`config.mk`:
```
export PLATFORM = asap7
export DESIGN_NAME = fetch_stage
export DESIGN_NICKNAME = d
export VERILOG_FILES = /design/src/rtl/mips_pkg.sv /design/src/rtl/flopenrc.sv /design/src/rtl/fetch_stage.sv
export SDC_FILE = /design/constraint.sdc
export NUM_CORES = 1
export LEC_CHECK = 0
export BUFFER_PORTS_ARGS = -buffer_cell BUFx2_ASAP7_75t_R
export CAP_MARGIN = 20
export CORE_MARGIN = 2.5
export CORE_UTILIZATION = 35
export CORNER = TC
export CTS_CLUSTER_SIZE = 25
export DETAILED_ROUTE_END_ITERATION = 8
export REMOVE_ABC_BUFFERS = 1
export SLEW_MARGIN = 40
export SYNTH_ARGS = -nofsm -noshare
export SYNTH_HDL_FRONTEND = slang
export SYNTH_SLANG_ARGS = --single-unit
export TNS_END_PERCENT = 100
```
`constraint.sdc`:
```
# times in ps, capacitances in fF
create_clock -name clk -period 570 [get_ports clk]
set_clock_uncertainty 5 [all_clocks]
set_input_delay 28.5 -clock clk [delete_from_list [all_inputs] [get_ports clk]]
set_output_delay 28.5 -clock clk [all_outputs]
set_load 1 [all_outputs]
```
`src/rtl/mips_pkg.sv`:
```
// Shared constants, instruction field positions and pipeline payload types
// for the pipelined MIPS core.
package mips_pkg;

  localparam int unsigned XLEN = 32;

  localparam logic [31:0] RESET_PC  = 32'h0000_0000;
  localparam logic [31:0] NOP_INSTR = 32'h0000_0000;

  localparam int unsigned OP_MSB    = 31;
  localparam int unsigned OP_LSB    = 26;
  localparam int unsigned FUNCT_MSB = 5;
  localparam int unsigned FUNCT_LSB = 0;
  localparam int unsigned JIMM_MSB  = 25;
  localparam int unsigned JIMM_LSB  = 0;

  typedef struct packed {
    logic [31:0]      instr;
    logic [XLEN-1:0]  pcplus4;
    logic             valid;
  } ifid_t;

endpackage

```
`src/rtl/flopenrc.sv`:
```
// Register with load enable and synchronous clear; clear beats enable.
module flopenrc #(
  parameter int unsigned       WIDTH   = 8,
  parameter logic [WIDTH-1:0]  CLR_VAL = '0
) (
  input  logic             clk,
  input  logic             clr,
  input  logic             en,
  input  logic [WIDTH-1:0] d,
  output logic [WIDTH-1:0] q
);

  always_ff @(posedge clk) begin
    if (clr) begin
      q <= CLR_VAL;
    end else if (en) begin
      q <= d;
    end
  end

endmodule

```
`src/rtl/fetch_stage.sv`:
```
// IF stage and IF/ID pipeline register: PC, next-PC selection, redirect
// squash, stall handling and a count of instructions delivered to decode.
module fetch_stage
  import mips_pkg::*;
#(
  parameter int unsigned       WIDTH     = XLEN,
  parameter logic [WIDTH-1:0]  RESET_PC  = mips_pkg::RESET_PC,
  parameter logic [31:0]       NOP_INSTR = mips_pkg::NOP_INSTR
) (
  input  logic             clk,
  input  logic             reset,
  input  logic             stallF,
  input  logic             stallD,
  input  logic             flushD,
  input  logic             pcsrcD,
  input  logic [WIDTH-1:0] pcbranchD,
  input  logic             jumpD,
  output logic [WIDTH-1:0] imem_addr,
  input  logic [31:0]      imem_rdata,
  output logic [31:0]      instrD,
  output logic [WIDTH-1:0] pcplus4D,
  output logic             validD,
  output logic [5:0]       opD,
  output logic [5:0]       functD,
  output logic [31:0]      fetch_count
);

  localparam int unsigned  IFID_W   = $bits(ifid_t);
  localparam logic [IFID_W-1:0] IFID_CLR = {NOP_INSTR, WIDTH'(0), 1'b0};

  logic [WIDTH-1:0] pcF;
  logic [WIDTH-1:0] pcplus4F;
  logic [WIDTH-1:0] pcnextF;
  logic [WIDTH-1:0] jtarget;
  logic [WIDTH-1:0] btarget;
  logic             redirect;
  logic             squash;
  logic             load_valid;
  ifid_t            ifid_d;
  ifid_t            ifid_q;

  assign pcplus4F = pcF + WIDTH'(4);
  assign jtarget  = {ifid_q.pcplus4[WIDTH-1:28], ifid_q.instr[JIMM_MSB:JIMM_LSB], 2'b00};
  assign btarget  = {pcbranchD[WIDTH-1:2], 2'b00};

  // A redirect is only honoured once decode is no longer stalled.
  assign redirect   = (jumpD | pcsrcD) & ~stallD;
  assign squash     = flushD | redirect;
  assign load_valid = ~stallD & ~squash;

  always_comb begin
    pcnextF = pcplus4F;
    if (redirect) begin
      pcnextF = jumpD ? jtarget : btarget;
    end
  end

  flopenrc #(
    .WIDTH   (WIDTH),
    .CLR_VAL (RESET_PC)
  ) u_pc_reg (
    .clk (clk),
    .clr (reset),
    .en  (~stallF),
    .d   (pcnextF),
    .q   (pcF)
  );

  always_comb begin
    ifid_d.instr   = imem_rdata;
    ifid_d.pcplus4 = pcplus4F;
    ifid_d.valid   = 1'b1;
    if (squash) begin
      ifid_d.instr = NOP_INSTR;
      ifid_d.valid = 1'b0;
    end
  end

  flopenrc #(
    .WIDTH   (IFID_W),
    .CLR_VAL (IFID_CLR)
  ) u_ifid_reg (
    .clk (clk),
    .clr (reset),
    .en  (~stallD),
    .d   (ifid_d),
    .q   (ifid_q)
  );

  always_ff @(posedge clk) begin
    if (reset) begin
      fetch_count <= 32'd0;
    end else if (load_valid) begin
      fetch_count <= fetch_count + 32'd1;
    end
  end

  assign imem_addr = pcF;
  assign instrD    = ifid_q.instr;
  assign pcplus4D  = ifid_q.pcplus4;
  assign validD    = ifid_q.valid;
  assign opD       = ifid_q.instr[OP_MSB:OP_LSB];
  assign functD    = ifid_q.instr[FUNCT_MSB:FUNCT_LSB];

endmodule
```
==> results.cfg, run 1 <==
[die]
top_level_ports = 212
die-area_um2 = 472
design.core.area_um2 = 275
die_boundary_width_um = 21.7
die-height_um = 21.7
std_cell_rows = 61
initial_utilization = 0.357

[logic_synthesis]
synth.top_cells.by_area = DFFHQNx1 37%, AND2x2 7.8%, AO21x1 6.2%
synth_simple_gate_area_share = 0.273
yosys_warnings = 1
synth.top_cell.area_share = 0.372
yosys.area.top_type = DFFHQNx1
async_reset_ff_frac = 0
seq_area_frac_synth = 0.372
synthFlopType = DFFHQNx1
post_synth_xor_area_fraction = 0.0278
synth.lib_cells_used.distinct = 26
synth.top_cells.by_count = 132 x INVx1, 125 x DFFHQNx1, 87 x AND2x2, 69 x AO21x1, 67 x BUFx2
fraction_of_the_mapped_netlist_area_in_compound_gates = 0.215
flip_flop_and_latch_count_after_synthesis = 125
syn_avg_cell_area_um2 = 0.117
syn-cell-area_um2 = 98.1
synth.most_common_cell = INVx1
syn_inst = 840
adder_cell_share_of_the_synthesized_area = 0
synth_comb_area_leader = simple AND/OR/NAND/NOR gates

[route]
via_count = 8060
vias_per_cell = 6.64
routed_wirelength_mm = 2.89
drt-pass1-iter-count = 3
wire_per_inst_um = 2.38
route.detailed.drc = 0
postRouteAntennaNets = 0
detail_route.iter0.violations = 211

[place]
gp_congestion = 0.541
placed_cells = 1111
dp_hpwl_mm = 2.20
placement.io_buffers = 205

[setup_path]
worst-setup-path-type = flip-flop to flip-flop
worstPathArrival_ps = 436
timing.critical_path.to_type = flip-flop
cp_data_required_time_ps = 627
setup.worst_path.start_class = flip-flop
worst-path-max-fanout = 12
worst-r2r-cell-count = 6

[power_and_ir_drop]
peakVddDrop_mv = 1.69
powerDensity_nw_per_um2 = 5130
power_leakage_nw = 122

[timing]
fmax_mhz = 2640
final.hold.worst_slack_ps = 4.84
timing.final.crit_share = 0.665
number_of_max_slew_violations_in_the_final_report = 0
hold_violations = 0
slew-limit-headroom = 0.438
timing.final.crit_period_ps = 379
rsz0062_at_grt = no
report.final.setup_viol = 0
setup-tns-final_ps = 0
max_slew.worst_pin.slew_ps = 180

[final_layout]
antenna_cells = 0
finalNetCount = 1151
fraction_of_layout_cells_with_a_size_suffix_above_1 = 0.446
signed_area_change_from_the_synthesized_netlist_to_the_final_layout_pct = 25.9
final-instance-count-excl-fill = 1213

[worst_hold_path]
worst_hold_path.num_cells = 4
holdCritPathClass = primary input to flip-flop

[global_routing]
grt_pass1_wl_mm = 4.32
grt-ovfl-total = 0
grt_max_degree = 58
first_global_vias = 7427
gr-usage-all-layers = 0.0725

[clock_tree]
cts_setup_buffers = 0
htree_levels = 4
cts-root-buf = BUFx4
tritoncts = done
cts_resized = 0
cts.path.max_buffers = 2
tritoncts.num_buffers = 17
clock_sinks = 125
clk_transition_reported_paths_ps = 14
worstSkewPairLatency_ps = 84

[flow_run]
drv.max_cap_violation_count = 0

[outcome]
outcome = completed
==> metal layers <==
layer  global-route usage  wire, um
M2                  0.148      1070
M7                      0         0
M3                  0.131      1260
M5                 0.0382       236
M6                      0         0
M4                 0.0405       319
==> final cells by class <==
type,instances,area [um2]
Clock buffer,27,4.94
Multi-Input combinational cell,512,50.6
Tie cell,4,0.175
Tap cell,122,3.56
Clock inverter,3,0.219
Timing Repair Buffer,288,21.7
Fill cell,1540,151
Sequential cell,125,36.5
Inverter,132,5.79
==> cells in the final DEF, fill, tap and decap left out, drive strengths merged, types with 17 or more instances in the layout <==
cell / synthesis / layout
AND2: 87 / 87
AND3: 38 / 38
AO21: 69 / 69
AO22: 36 / 36
BUF: 70 / 315
DFFHQN: 125 / 125
INV: 132 / 135
NAND2: 46 / 46
NOR2: 30 / 30
OA21: 28 / 28
OAI21: 18 / 18
OR2: 19 / 19
OR3: 46 / 46
OR4: 26 / 26
XNOR2: 17 / 17
==> power breakdown <==
part / switching [W] / internal [W]
clock network: 0.000106 / 0.000176
logic: 0.0000375 / 0.0000401
registers: 0.00000548 / 0.000269
==> metrics by stage <==
| stage | setup slack [ps] | power, W | instance area (um2) | utilization |
|---|---|---|---|---|
| floorplan | 178 | 0.000321 | 93.0 | - |
| global placement | 149 | 0.000350 | 112 | 0.407 |
| detailed placement | 150 | 0.000352 | 113 | 0.411 |
| CTS | 189 | 0.000638 | 123 | 0.448 |
| global route | 178 | 0.000652 | 123 | 0.449 |
| finish | 191 | 0.000634 | 123 | 0.449 |
==> sequential cells by signal (all words and copies together), names as in the netlist <==
register / flops
u_pc_reg.q: 30
fetch_count: 32
u_ifid_reg.q: 63
==> cell families after synthesis <==
family,after synthesis
other cells,1
flops,125
simple gates,300
compound gates,195
xor+xnor,17
buf+inv,202
==> worst max-delay path, stage by stage, from the launching register on <==
cell and delay, ps:
DFFHQNx1 59, OR3x1 39, OR4x1 51, OR4x1 76, OR3x1 66, OR3x1 42
AOI211x1 17
==> timing repair <==
| item | in CTS | in global routing |
|---|---|---|
| hold buffers | 70 | 0 |
| endpoints found under the setup margin | 0 | 0 |
| endpoints found under the hold margin | 38 | 0 |
==> worst paths after layout <==
check                    from          endpoint  slack, ps
max            fetch_count[2]   fetch_count[23]        191
min              pcbranchD[8]     u_pc_reg.q[8]          5
max reg2reg    fetch_count[2]   fetch_count[23]        191
min reg2reg  u_ifid_reg.q[25]  u_ifid_reg.q[25]         57
Note: power is estimated with default switching activity, not from simulation.
==> run 2: changes to the inputs <==
clock period = 390 ps   (was 570 ps; I/O delays follow)
==> run 2 against run 1 <==
Compared with the run above:
- sequential share of layout area fell by 1.0 points
- routed wire length rose by 3.7%
- core utilization rose by 1.6 points
- largest power group unchanged
- design area rose by 3.6%
- final cell count rose by 4.1%
- global-route usage rose by 0.23 points
==> results.cfg, run 2 (synthesis gave the netlist of run 1 again) <==
[outcome]
outcome = completed

[clock_tree]
cts.path.max_buffers = 2
clock_sinks = 125
tritoncts.num_buffers = 17
htree_levels = 4
ctsHoldBuffers = 102
cts_resized = 0
tritoncts = done
cts_setup_buffers = 0
cts-root-buf = BUFx4
clk_transition_reported_paths_ps = 16
worstSkewPairLatency_ps = 85

[setup_path]
ff2ff_setup_slack_ps = 26
timing.rr.end = fetch_count[23]
r2r_start = fetch_count[2]
setup.worst_path.start_class = flip-flop
slowest_delay_ps = 67
critical_path.cell_chain = OR3x1 > OR4x1 > OR4x1 > OR3x1 > OR3x1 > AOI211x1
worst-setup-path-type = flip-flop to flip-flop
worst_path_dominant_cell_family = simple AND/OR/NAND/NOR gates
critical_path_buf_inv_count = 0
worstPathArrival_ps = 423
critPathMostFrequentCell = OR3x1
timing.critical_path.to_type = flip-flop
worst-r2r-cell-count = 6
critical-path-slowest-cell = OR4x1
cp_data_required_time_ps = 449
worst-path-max-fanout = 9

[power_and_ir_drop]
seq_power_share = 0.393
powerDensity_nw_per_um2 = 7950
power_leakage_nw = 129
power_share_of_the_clock_group = 0.490
switching_power_w = 0.000230
peakVddDrop_mv = 2.80
report.power.total_w = 0.00102
combPwrFrac = 0.118
p_int_w = 0.000787
power.share.switching = 0.226

[worst_hold_path]
worst_hold_path.num_cells = 6
hp-start = pcbranchD[17]
holdCritPathClass = primary input to flip-flop
worst_hold_path.endpoint = u_pc_reg.q[17]

[die]
top_level_ports = 212
initial_utilization = 0.357
die_boundary_width_um = 21.7
die-height_um = 21.7
design.core.area_um2 = 275
std_cell_rows = 61
die-area_um2 = 472

[final_layout]
signed_area_change_from_the_synthesized_netlist_to_the_final_layout_pct = 30.5
antenna_cells = 0
biggestRegsByFlops = u_ifid_reg.q x63, fetch_count x32, u_pc_reg.q x30
mostFrequentLayoutCell = BUFx2
largest_reg_flops = 63
mostFrequentLayoutCells = 315 x BUFx2, 131 x INVx1, 125 x DFFHQNx1, 87 x AND2x2, 69 x AO21x1
fill_cells = 1448
final-instance-count-excl-fill = 1263
fraction_of_layout_cells_with_a_size_suffix_above_1 = 0.471
biggest_register = u_ifid_reg.q
finalNetCount = 1199

[global_routing]
grt-ovfl-total = 0
first_global_vias = 7695
grt_max_degree = 46
gr-usage-all-layers = 0.0747
grt_pass1_wl_mm = 4.44

[timing]
slew-limit-headroom = 0.594
setup-tns-final_ps = 0
timing.final.crit_share = 0.933
number_of_max_slew_violations_in_the_final_report = 0
max_slew.worst_pin.slew_ps = 130
hold_violations = 0
setup_slack_ps = 26.1
report.final.setup_viol = 0
timing.final.crit_period_ps = 364
fmax_mhz = 2750
final.hold.worst_slack_ps = 2.41
rsz0062_at_grt = no

[place]
pre_cts_ws_ps = 28.0
placement.io_buffers = 205
dp_hpwl_mm = 2.24
gp_congestion = 0.542
placed_cells = 1123

[route]
vias_per_cell = 6.56
drt-pass1-iter-count = 4
route.detailed.drc = 0
routed_wirelength_mm = 3.00
m4RoutedLength_um = 302
detailroute.wirelength.m3_mm = 1.35
detail_route.iter0.violations = 160
postRouteAntennaNets = 0
via_count = 8283
wire_per_inst_um = 2.37
wl_m2_mm = 1.10

[flow_run]
drv.max_cap_violation_count = 0
[run 2: cell types whose count changed in the layout (fill, tap and decap cells not counted)]
cell    before  now
INVx3        3    2
BUFx24       1    3
BUFx3        4   21
BUFx10      18   22
BUFx4f       7    1
INVx5        0    1
BUFx6f       6    2
BUFx12       1    0
BUFx2      277  315
[run 2: how the worst max path moves through the flow]
stage | start | to | cells past startpoint
floorplan | reset | u_pc_reg.q[29] | 4
global placement | jumpD | u_pc_reg.q[17] | 8
detailed placement | jumpD | u_pc_reg.q[17] | 8
CTS | fetch_count[2] | fetch_count[23] | 6
global route | fetch_count[2] | fetch_count[23] | 6
finish | fetch_count[2] | fetch_count[23] | 6
[run 2: stage by stage]
step	area, um2	utilization
after floorplan	93.0	-
after global routing	128	0.466
after global placement	114	0.414
final	128	0.466
after detailed placement	114	0.414
after CTS	128	0.464
[run 2: tightest hold or removal path, cell delays in order]
cell and delay [ps]:
BUFx2 15, NAND2x1 8, OA21x2 17, OR3x1 14
OA211x2 22, NOR2x1 8
[run 2: metal layers]
layer	track usage	part of all wire
M3	0.141	0.45
M7	0	0
M4	0.0368	0.10
M5	0.0411	0.080
M6	0	0
M2	0.149	0.37
[run 2: layout make-up]
class	instances	area, um2	area share
clock inverters	3	0.248	0.00194
tie cells	4	0.175	0.00137
well taps	122	3.56	0.0278
repair buffers	336	24.9	0.195
flip-flops and latches	125	36.5	0.285
inverters	132	5.79	0.0452
multi-input cells	512	50.6	0.396
clock buffers	29	6.17	0.0482
[run 2: power groups by stage]
stage | combinational, W | sequential [W] | clock, W
6_report | 0.000120 | 0.000399 | 0.000498
5_1_grt | 0.000127 | 0.000399 | 0.000515
4_1_cts | 0.000120 | 0.000400 | 0.000503
3_5_place_dp | 0.000104 | 0.000411 | 0
3_3_place_gp | 0.000104 | 0.000411 | 0
2_1_floorplan | 0.0000579 | 0.000411 | 0
==> run 3: changes to the inputs <==
SYNTH_HIERARCHICAL = 1   (was default)
SYNTH_MINIMUM_KEEP_SIZE = 0   (was default)
==> run 3 against run 2 <==
Compared with the run above:
- worst hold slack better by 0.67 ps
- sequential share of layout area down 2.2 points
- sequential power up 4%
- via count up 6.3%
- critical path type unchanged
- power up 9.5%
- design area up 12%
- critical endpoint is now u_pc_reg/q[28]
- core utilization down 1.9 points
- global-route usage down 0.89 points
- fmax up 4.8%
- final cell count up 13%
==> results.cfg, run 3 <==
[outcome]
outcome = completed

[global_routing]
grt-ovfl-total = 0
m4_usage = 0.0421
grt_busiest_layer = M2
gr-usage-all-layers = 0.0659
first_global_vias = 8237
m3_usage = 0.120
global_route_m2_utilization = 0.137
grt_pass1_wl_mm = 4.43
grt_max_degree = 65

[power_and_ir_drop]
peakVddDrop_mv = 2.68
power_leakage_nw = 141
powerDensity_nw_per_um2 = 7780
report.power.total_w = 0.00111

[clock_tree]
cts-root-buf = BUFx4
tritoncts = done
tritoncts.num_buffers = 17
clk_transition_reported_paths_ps = 15
clock_sinks = 129
htree_levels = 4
cts_setup_buffers = 0
cts_resized = 0
worstSkewPairLatency_ps = 86
cts.path.max_buffers = 2

[timing]
report.final.setup_viol = 0
rsz0062_at_grt = no
final.hold.worst_slack_ps = 3.08
number_of_max_slew_violations_in_the_final_report = 0
timing.final.crit_share = 0.890
slew-limit-headroom = 0.537
hold_violations = 0
timing.final.crit_period_ps = 347
max_slew.worst_pin.slew_ps = 148
fmax_mhz = 2880

[logic_synthesis]
synth.top_cell.area_share = 0.331
synthFlopType = DFFHQNx1
syn-cell-area_um2 = 114
syn_inst = 982
yosys.area.top_type = DFFHQNx1
seq_area_frac_synth = 0.331
synth.top_cells.by_count = 185 x INVx1, 140 x NAND2x1, 129 x DFFHQNx1, 104 x OR2x2, 103 x AOI21x1
flip_flop_and_latch_count_after_synthesis = 129
async_reset_ff_frac = 0
synth.top_cells.by_area = DFFHQNx1 33%, NAND2x1 11%, AOI21x1 11%
yosys_warnings = 34
synth.lib_cells_used.distinct = 26
syn_avg_cell_area_um2 = 0.116
synth.most_common_cell = INVx1

[route]
detail_route.iter0.violations = 190
route.detailed.drc = 0
drt-pass1-iter-count = 4
routed_wirelength_mm = 2.99
wire_per_inst_um = 2.10
vias_per_cell = 6.19
via_count = 8806
postRouteAntennaNets = 0

[setup_path]
slowest_delay_ps = 53
worst_path_dominant_cell_family = simple AND/OR/NAND/NOR gates
timing.critical_path.to_type = flip-flop
setup.worst_path.start_class = flip-flop
worst-path-max-fanout = 6
worst-setup-path-type = flip-flop to flip-flop
cp_data_required_time_ps = 460
critical_path_buf_inv_count = 2
critical_path.cell_chain = INVx1 > AND4x1 > BUFx3 > AND3x1 > AND5x1 > XOR2x2 > OA21x2 > NAND2x1 > AOI21x1
worstPathArrival_ps = 417
critical-path-slowest-cell = DFFHQNx1

[final_layout]
antenna_cells = 0
signed_area_change_from_the_synthesized_netlist_to_the_final_layout_pct = 26.0
finalNetCount = 1349
fraction_of_layout_cells_with_a_size_suffix_above_1 = 0.479
biggest_register = u_ifid_reg/q
largest_reg_flops = 65
mostFrequentLayoutCell = BUFx2
biggestRegsByFlops = u_ifid_reg/q x65, fetch_count x32, u_pc_reg/q x32
mostFrequentLayoutCells = 326 x BUFx2, 183 x INVx1, 140 x NAND2x1, 129 x DFFHQNx1, 104 x OR2x2

[place]
placement.io_buffers = 209
dp_hpwl_mm = 2.17
gp_congestion = 0.525

[die]
top_level_ports = 212
initial_utilization = 0.355
die_boundary_width_um = 23.0
design.core.area_um2 = 320
std_cell_rows = 66
die-area_um2 = 530
die-height_um = 23.0

[worst_hold_path]
holdCritPathClass = primary input to flip-flop

[flow_run]
drv.max_cap_violation_count = 0
run 3: worst paths after layout:
kind,startpoint,to,slack (ps),cells after the start
hold reg to reg,fetch_count[24],fetch_count[24],52,1
setup reg to reg,u_pc_reg/q[3],u_pc_reg/q[28],43,9
hold / removal,pcbranchD[22],u_pc_reg/q[22],3,7
setup / recovery,u_pc_reg/q[3],u_pc_reg/q[28],43,9
run 3: logic make-up (layout without fill, tap and decap cells):
family,Yosys count,count (layout),synth area share
AOI/OAI and AO/OA,188,188,0.188
DFF,129,129,0.331
buffers and inverters,252,561,0.133
and+or+nand+nor,379,379,0.301
xor gates and xnor gates,34,34,0.0480
run 3: routing by layer:
metal  wire (um)  vias up
M1             -     3651
M2          1190     4628
M3          1300      411
M4           340      116
M5           157        0
M6             0        0
M7             0        -
run 3: area by class of cell:
type / instances / area [um2]
fill: 1718 / 177
tap: 132 / 3.85
clock inverter: 5 / 0.467
timing repair buffer: 344 / 25.9
sequential: 129 / 37.6
multi-input combinational: 601 / 61.0
clock buffer: 27 / 6.27
inverter: 185 / 8.15
run 3: worst reg2reg max path, stage by stage, from the launching register on:
cell and delay [ps]:
DFFHQNx1 53, INVx1 28, AND4x1 49, BUFx3 32
AND3x1 41, AND5x1 47, XOR2x2 31, OA21x2 25
NAND2x1 13, AOI21x1 15
run 3: repair_timing:
item / CTS / global route
setup endpoints to repair: 0 / 0
hold buffers: 102 / 15
hold endpoints to repair: 58 / 16
run 3: through the flow:
step | cell area [um2] | setup WS [ps] | instances | utilization | TNS, ps
2_1_floorplan | 107 | -150 | 915 | - | -9760
3_5_place_dp | 128 | 47.8 | 1273 | 0.398 | 0
4_1_cts | 142 | 44.4 | 1407 | 0.443 | 0
5_1_grt | 143 | 34.7 | 1423 | 0.447 | 0
6_report | 143 | 42.8 | 1423 | 0.447 | 0
3_3_place_gp | 128 | 49.1 | 1273 | 0.398 | 0
run 3: report_power, final:
group	total [W]	internal (W)	switching [W]
sequential	0.000415	0.000409	0.00000592
combinational	0.000172	0.0000826	0.0000896
clock	0.000526	0.000347	0.000180
